File: config.mk
export PLATFORM = ihp-sg13g2
export DESIGN_NAME = uart_rx_param
export DESIGN_NICKNAME = d
export VERILOG_FILES = /design/src/rtl/uart_rx_param.sv
export SDC_FILE = /design/constraint.sdc
export NUM_CORES = 1
export LEC_CHECK = 0
export BUFFER_PORTS_ARGS = -buffer_cell sg13g2_buf_2
export CORE_ASPECT_RATIO = 0.8
export CORE_MARGIN = 24
export CORE_UTILIZATION = 40
export CTS_CLUSTER_SIZE = 7
export DETAILED_ROUTE_END_ITERATION = 16
export GPL_TIMING_DRIVEN = 0
export HOLD_SLACK_MARGIN = 0.08
export PLACE_DENSITY = 0.69
export SETUP_SLACK_MARGIN = 0.3
export SLEW_MARGIN = 20
export SYNTH_ARGS = -nofsm -noshare
export SYNTH_HDL_FRONTEND = slang
export SYNTH_SLANG_ARGS = --single-unit
File: constraint.sdc
create_clock -name I_clk -period 1.5 [get_ports I_clk]
set_input_delay 0.3 -clock I_clk [delete_from_list [all_inputs] [get_ports I_clk]]
set_output_delay 0.3 -clock I_clk [all_outputs]
set_load 0.01 [all_outputs]
File: src/rtl/uart_rx_param.sv
// Parametrised UART receiver: synchroniser, majority-vote bit sampling, configurable
// frame format with parity/framing flags, and a first-word-fall-through output FIFO.
module uart_rx_param #(
    parameter int unsigned CLK_FREQ   = 50000000,
    parameter int unsigned UART_BPS   = 9600,
    parameter int unsigned DATA_BITS  = 8,
    parameter int unsigned PARITY     = 0,
    parameter int unsigned STOP_BITS  = 1,
    parameter int unsigned FIFO_DEPTH = 4
) (
    input  logic                 I_clk,
    input  logic                 I_rst,
    input  logic                 uart_rxd,
    output logic [DATA_BITS-1:0] rx_data,
    output logic                 rx_parity_err,
    output logic                 rx_frame_err,
    output logic                 rx_valid,
    input  logic                 rx_ready,
    output logic                 rx_overrun,
    output logic                 rx_busy
);

    localparam int unsigned BPS_CNT = CLK_FREQ / UART_BPS;
    localparam int unsigned MID     = BPS_CNT / 2;
    localparam int unsigned CNT_W   = $clog2(BPS_CNT);
    localparam int unsigned AW      = $clog2(FIFO_DEPTH);
    localparam int unsigned EW      = DATA_BITS + 2;
    localparam logic        STOP_LAST = (STOP_BITS == 2);

    typedef enum logic [2:0] {
        StIdle,
        StStart,
        StData,
        StParity,
        StStop
    } state_e;

    // Synchroniser and edge-detect history, all held at the idle (high) level on reset.
    logic rxd_meta_q, rxd_sync_q, rxd_prev_q;

    always_ff @(posedge I_clk) begin
        if (I_rst) begin
            rxd_meta_q <= 1'b1;
            rxd_sync_q <= 1'b1;
            rxd_prev_q <= 1'b1;
        end else begin
            rxd_meta_q <= uart_rxd;
            rxd_sync_q <= rxd_meta_q;
            rxd_prev_q <= rxd_sync_q;
        end
    end

    state_e               state_q;
    logic [CNT_W-1:0]     cnt_q;
    logic [3:0]           bit_q;
    logic                 stop_q;
    logic                 samp_a_q, samp_b_q;
    logic [DATA_BITS-1:0] shift_q;
    logic                 par_err_q;
    logic                 frame_err_q;

    logic          at_mid_m1, at_mid, at_dec, cnt_last;
    logic          vote;
    logic          frame_done;
    logic [EW-1:0] push_entry;

    always_comb begin
        at_mid_m1  = (cnt_q == CNT_W'(MID - 1));
        at_mid     = (cnt_q == CNT_W'(MID));
        at_dec     = (cnt_q == CNT_W'(MID + 1));
        cnt_last   = (cnt_q == CNT_W'(BPS_CNT - 1));
        // Third sample is the live synced line at the decision point.
        vote       = (samp_a_q & samp_b_q) | (samp_a_q & rxd_sync_q) | (samp_b_q & rxd_sync_q);
        frame_done = (state_q == StStop) && at_dec && (stop_q == STOP_LAST);
        push_entry = {shift_q, par_err_q, frame_err_q | ~vote};
    end

    always_ff @(posedge I_clk) begin
        if (I_rst) begin
            state_q     <= StIdle;
            cnt_q       <= '0;
            bit_q       <= '0;
            stop_q      <= 1'b0;
            samp_a_q    <= 1'b1;
            samp_b_q    <= 1'b1;
            shift_q     <= '0;
            par_err_q   <= 1'b0;
            frame_err_q <= 1'b0;
        end else begin
            if (state_q != StIdle) begin
                cnt_q <= cnt_last ? '0 : cnt_q + 1'b1;
                if (at_mid_m1) begin
                    samp_a_q <= rxd_sync_q;
                end
                if (at_mid) begin
                    samp_b_q <= rxd_sync_q;
                end
            end
            unique case (state_q)
                StIdle: begin
                    cnt_q <= '0;
                    if (rxd_prev_q && !rxd_sync_q) begin
                        state_q     <= StStart;
                        bit_q       <= '0;
                        stop_q      <= 1'b0;
                        par_err_q   <= 1'b0;
                        frame_err_q <= 1'b0;
                    end
                end
                StStart: begin
                    if (at_dec) begin
                        state_q <= vote ? StIdle : StData;
                    end
                end
                StData: begin
                    if (at_dec) begin
                        shift_q <= {vote, shift_q[DATA_BITS-1:1]};
                        if (bit_q == 4'(DATA_BITS - 1)) begin
                            bit_q   <= '0;
                            state_q <= (PARITY != 0) ? StParity : StStop;
                        end else begin
                            bit_q <= bit_q + 1'b1;
                        end
                    end
                end
                StParity: begin
                    if (at_dec) begin
                        par_err_q <= ((^shift_q) ^ vote) != (PARITY == 1);
                        state_q   <= StStop;
                    end
                end
                StStop: begin
                    if (at_dec) begin
                        frame_err_q <= frame_err_q | ~vote;
                        // Leave at mid-stop so a start edge late in the stop bit is caught.
                        if (stop_q == STOP_LAST) begin
                            state_q <= StIdle;
                        end else begin
                            stop_q <= 1'b1;
                        end
                    end
                end
                default: state_q <= StIdle;
            endcase
        end
    end

    // Output FIFO; pointers carry one extra wrap bit to tell full from empty.
    logic [EW-1:0] mem_q [FIFO_DEPTH];
    logic [AW:0]   wr_ptr_q, rd_ptr_q;
    logic          overrun_q;
    logic          empty, full, pop, push_ok;
    logic [EW-1:0] head;

    always_comb begin
        empty   = (wr_ptr_q == rd_ptr_q);
        full    = (wr_ptr_q[AW] != rd_ptr_q[AW]) && (wr_ptr_q[AW-1:0] == rd_ptr_q[AW-1:0]);
        pop     = !empty && rx_ready;
        push_ok = frame_done && (!full || pop);
        head    = mem_q[rd_ptr_q[AW-1:0]];
    end

    always_ff @(posedge I_clk) begin
        if (push_ok) begin
            mem_q[wr_ptr_q[AW-1:0]] <= push_entry;
        end
    end

    always_ff @(posedge I_clk) begin
        if (I_rst) begin
            wr_ptr_q  <= '0;
            rd_ptr_q  <= '0;
            overrun_q <= 1'b0;
        end else begin
            wr_ptr_q  <= wr_ptr_q + {{AW{1'b0}}, push_ok};
            rd_ptr_q  <= rd_ptr_q + {{AW{1'b0}}, pop};
            overrun_q <= frame_done && full && !pop;
        end
    end

    always_comb begin
        rx_valid   = !empty;
        rx_overrun = overrun_q;
        rx_busy    = (state_q != StIdle);
        if (empty) begin
            {rx_data, rx_parity_err, rx_frame_err} = '0;
        end else begin
            {rx_data, rx_parity_err, rx_frame_err} = head;
        end
    end

endmodule

==> results.md <==
- Reg2Reg Launch Point: cnt_q[11]$_SDFFE_PP0P_
- Initial Util: 0.413
- Fin. Hold Viols: 0
- Worst Tran Pin Value: 0.253 ns
- Delay-heaviest family, CP: buffers and inverters
- Max-fanout violation count: 1
- Post-Syn Area: 7290 sq um
- Post-DP Area: 8160 sq um
- Final #Nets: 533
- DR iter-0 viols: 133
- ANT cells: 0
- Width of the die: 199 um
- FMAX: 662 MHz
- Failing checks: max-fanout violations, negative setup slack
- Dpl cells: 454
- Final Wtd Congestion: 0.472
- Hold_sp: uart_rxd
- Power per Cell Area: 525 nW/um^2
- Cells on worst reg2reg path: 12
- Tapcells inserted: 0
- Hold Buf Count CTS: 0
- Root Buffer: buf_8
- Largest net degree at the start of global routing: 17
- Via count: 2968
- Hold path depth: 2
- Fin area: 10300 sq um
- Worst path cell trace: nor2b_2, and4_1, buf_8, buf_1, buf_8, buf_16, nand4_1, buf_2, buf_8, buf_16, mux2_1, and2_1
- Clk sinks: 82
- Crit path max-delay cell type: dfrbpq_2
- Area of the die: 33600 sq um
- Final Cycle Share: 1.01
- DP HPWL: 8190 um
- Metal4 Wirelength: 373 um
- Setup crit end kind: flip-flop
- Final WS setup: -0.0108 ns
- Vias in the first global route: 3083
- H-tree levels: 4
- I/O Buffers: 16
- Main synth FF type: dfrbpq_1
- Average wire per cell in the routed design: 23.8 um
- ANT nets after route: 0
- I/O Pins: 17
- Clk Latency, worst-skew pair: 0.30 ns
- Drt pass-1 iters: 4
- CTS buffer count: 17
- Setup Viol. Count Final: 5
- Buf/Inv on CP: 7
- Most common cell in the synthesized netlist: dfrbpq_1
- Initial antenna violation count: 0
- Leak: 0.555 uW
- Grt ovf: 0
- Max Buffers Root-to-Sink: 2
- Post-synth top area share: 0.551
- Reg2reg setup slack: -0.01 ns
- RR Endpoint: shift_q[6]$_SDFFE_PP0P_
- Finished Layout Cells: 541
- Crit Path Category: flip-flop to flip-flop
- Hold Path Sink: rxd_meta_q$_SDFF_PP1_
- Status: complete, but fails checks
- Arrival time worst endpoint: 1.69 ns
- Core Area: 17700 sq um
- Max FO, Critical Path: 8
- Num rows: 31
- Metal2 WL: 7260 um
- Startpoint types: flip-flop
- Synth area leaders: dfrbpq_1 55%, mux2_1 13%, mux4_1 5.2%
- Peak VDD IR: 4.63 mV
- Maxcap violations: 0
- Required time of the worst setup path: 1.68 ns
- Sequential fraction of the synthesis area: 0.551
- Fin crit period: 1.51 ns
- CTS tree: done
- Final wirelength: 12900 um
- Area Growth Syn to Fin: 40.8%
- Final Max Tran Viols: 0
- Syn avg cell area: 21.2 sq um
- Yosys Warn Count: 1
- Global-route wire length before repair: 20300 um
- Post-synthesis sequential element count: 82
- Worst-path clk slew: 0.03 ns
- Hold Crit Class: input pin to flip-flop
- CP max stage delay: 0.19 ns
- Share of layout cells above drive strength 1: 0.218
- Total GRT Usage: 0.0540
- Area leader, netlist: dfrbpq_1
- DR WL Metal3: 5260 um
- Synth top cells by count: 82 x dfrbpq_1, 51 x mux2_1, 30 x nor2_1
- Drt via density: 5.49
- Max transition margin: 0.899
- Most numerous cell on the critical path: buf_8
- Cells after synthesis: 344
- Final Skew: 0.00738 ns
- DRC: 0
- Die Ht: 169 um
- Synth cell types: 28
- RSZ-0062 raised after global routing: yes
-- cells by family after synthesis --
family                    Yosys count  share of synthesized area
and+or+nand+nor                   130                      0.165
DFF                                82                      0.551
muxes                              61                      0.179
xor gates and xnor gates           27                     0.0538
buffers and inverters              27                     0.0296
AOI/OAI and AO/OA                  16                     0.0206
other                               1                   0.000996
-- routing by layer --
| layer | share of wire | track usage | vias to the layer above |
|---|---|---|---|
| Metal5 | 0 | 0 | - |
| Metal4 | 0.029 | 0.00132 | 0 |
| Metal3 | 0.41 | 0.0819 | 61 |
| Metal2 | 0.56 | 0.139 | 1332 |
| Metal1 | - | - | 1575 |
-- worst register-to-register path, stage by stage (launching register included) --
cell	delay [ns]
dfrbpq_2	0.19
nor2b_2	0.10
and4_1	0.17
buf_8	0.09
buf_1	0.08
buf_8	0.08
buf_16	0.06
nand4_1	0.12
buf_2	0.13
buf_8	0.08
buf_16	0.08
mux2_1	0.13
and2_1	0.08
-- worst max-delay path by stage --
stage	slack (ns)	startpoint	depth (start not counted)	to
after floorplan	0.14	cnt_q[0]$_SDFFE_PP0P_	7	mem_q[1][0]$_DFFE_PP_
after global placement	-0.07	cnt_q[5]$_SDFFE_PP0P_	6	mem_q[1][7]$_DFFE_PP_
after detailed placement	-0.38	cnt_q[5]$_SDFFE_PP0P_	7	mem_q[1][3]$_DFFE_PP_
after CTS	-0.03	rd_ptr_q[0]$_SDFF_PP0_	8	rx_data[5]
after global routing	-0.15	cnt_q[11]$_SDFFE_PP0P_	12	bit_q[2]$_SDFFE_PP0P_
final	-0.01	cnt_q[11]$_SDFFE_PP0P_	12	shift_q[6]$_SDFFE_PP0P_
-- area by class of cell --
type / count / area (sq um)
fill: 858 / 7400
sequential: 82 / 4040
multi-input combinational: 234 / 3140
timing repair buffer: 85 / 1350
clock buffer: 17 / 749
tie: 82 / 595
buffer: 16 / 250
clock inverter: 14 / 76.2
inverter: 11 / 59.9
-- through the flow --
stage | utilization | setup slack [ns] | power [uW] | hold slack, ns | setup TNS, ns
2_1_floorplan | - | 0.137 | 3020 | 0.247 | 0
3_3_place_gp | 0.457 | -0.0694 | 3030 | 0.261 | -1.66
5_1_grt | 0.581 | -0.146 | 5530 | 0.139 | -4.07
4_1_cts | 0.561 | -0.0271 | 5410 | 0.151 | -0.0436
3_5_place_dp | 0.462 | -0.376 | 3040 | 0.259 | -10.83
6_report | 0.581 | -0.0108 | 5390 | 0.164 | -0.0217
-- placed cells by master, fill, tap and decap left out, types with 2 or more instances in the layout --
| master | synthesis | final |
|---|---|---|
| buf_1 | 11 | 35 |
| nor3_2 | 3 | 5 |
| buf_16 | 0 | 25 |
| nand3b_1 | 4 | 4 |
| nand2_1 | 18 | 14 |
| and2_1 | 21 | 21 |
| xor2_1 | 12 | 12 |
| nor2b_1 | 3 | 2 |
| nor2_1 | 30 | 24 |
| nand4_1 | 11 | 11 |
| buf_8 | 1 | 28 |
| nand2_2 | 0 | 4 |
| nor4_1 | 5 | 3 |
| mux4_1 | 10 | 10 |
| xnor2_1 | 15 | 15 |
| a22oi_1 | 3 | 3 |
| inv_1 | 11 | 25 |
| or4_1 | 5 | 5 |
| nand3_1 | 10 | 10 |
| a21oi_2 | 0 | 2 |
| nand2b_1 | 7 | 6 |
| nor2_2 | 0 | 6 |
| tiehi | 1 | 82 |
| dfrbpq_2 | 0 | 13 |
| o21ai_1 | 7 | 7 |
| dfrbpq_1 | 82 | 69 |
| mux2_1 | 51 | 51 |
| or2_1 | 8 | 7 |
| buf_4 | 3 | 5 |
| and4_1 | 3 | 3 |
| nor4_2 | 0 | 2 |
| buf_2 | 1 | 25 |
| a21oi_1 | 6 | 4 |
-- power by group --
group / internal (uW) / switching, uW
combinational: 21.1 / 53.2
clock: 1620 / 739
sequential: 2950 / 2.54
total: 4600 / 795
-- state kept, by name, indices dropped and copies added, names as in the netlist --
register and count:
par_err_q 1, rxd_sync_q 1, rxd_prev_q 1, shift_q 8, rxd_meta_q 1, bit_q 4
state_q 3, samp_b_q 1, rd_ptr_q 3, cnt_q 13, samp_a_q 1, mem_q 40
wr_ptr_q 3, rx_overrun 1, frame_err_q 1
-- timing repair --
action	in CTS	in global routing
setup endpoints to repair	81	82
gates resized for setup	78	41
setup buffers	40	16
pin swaps	20	25
(Power assumes the default switching activity.)
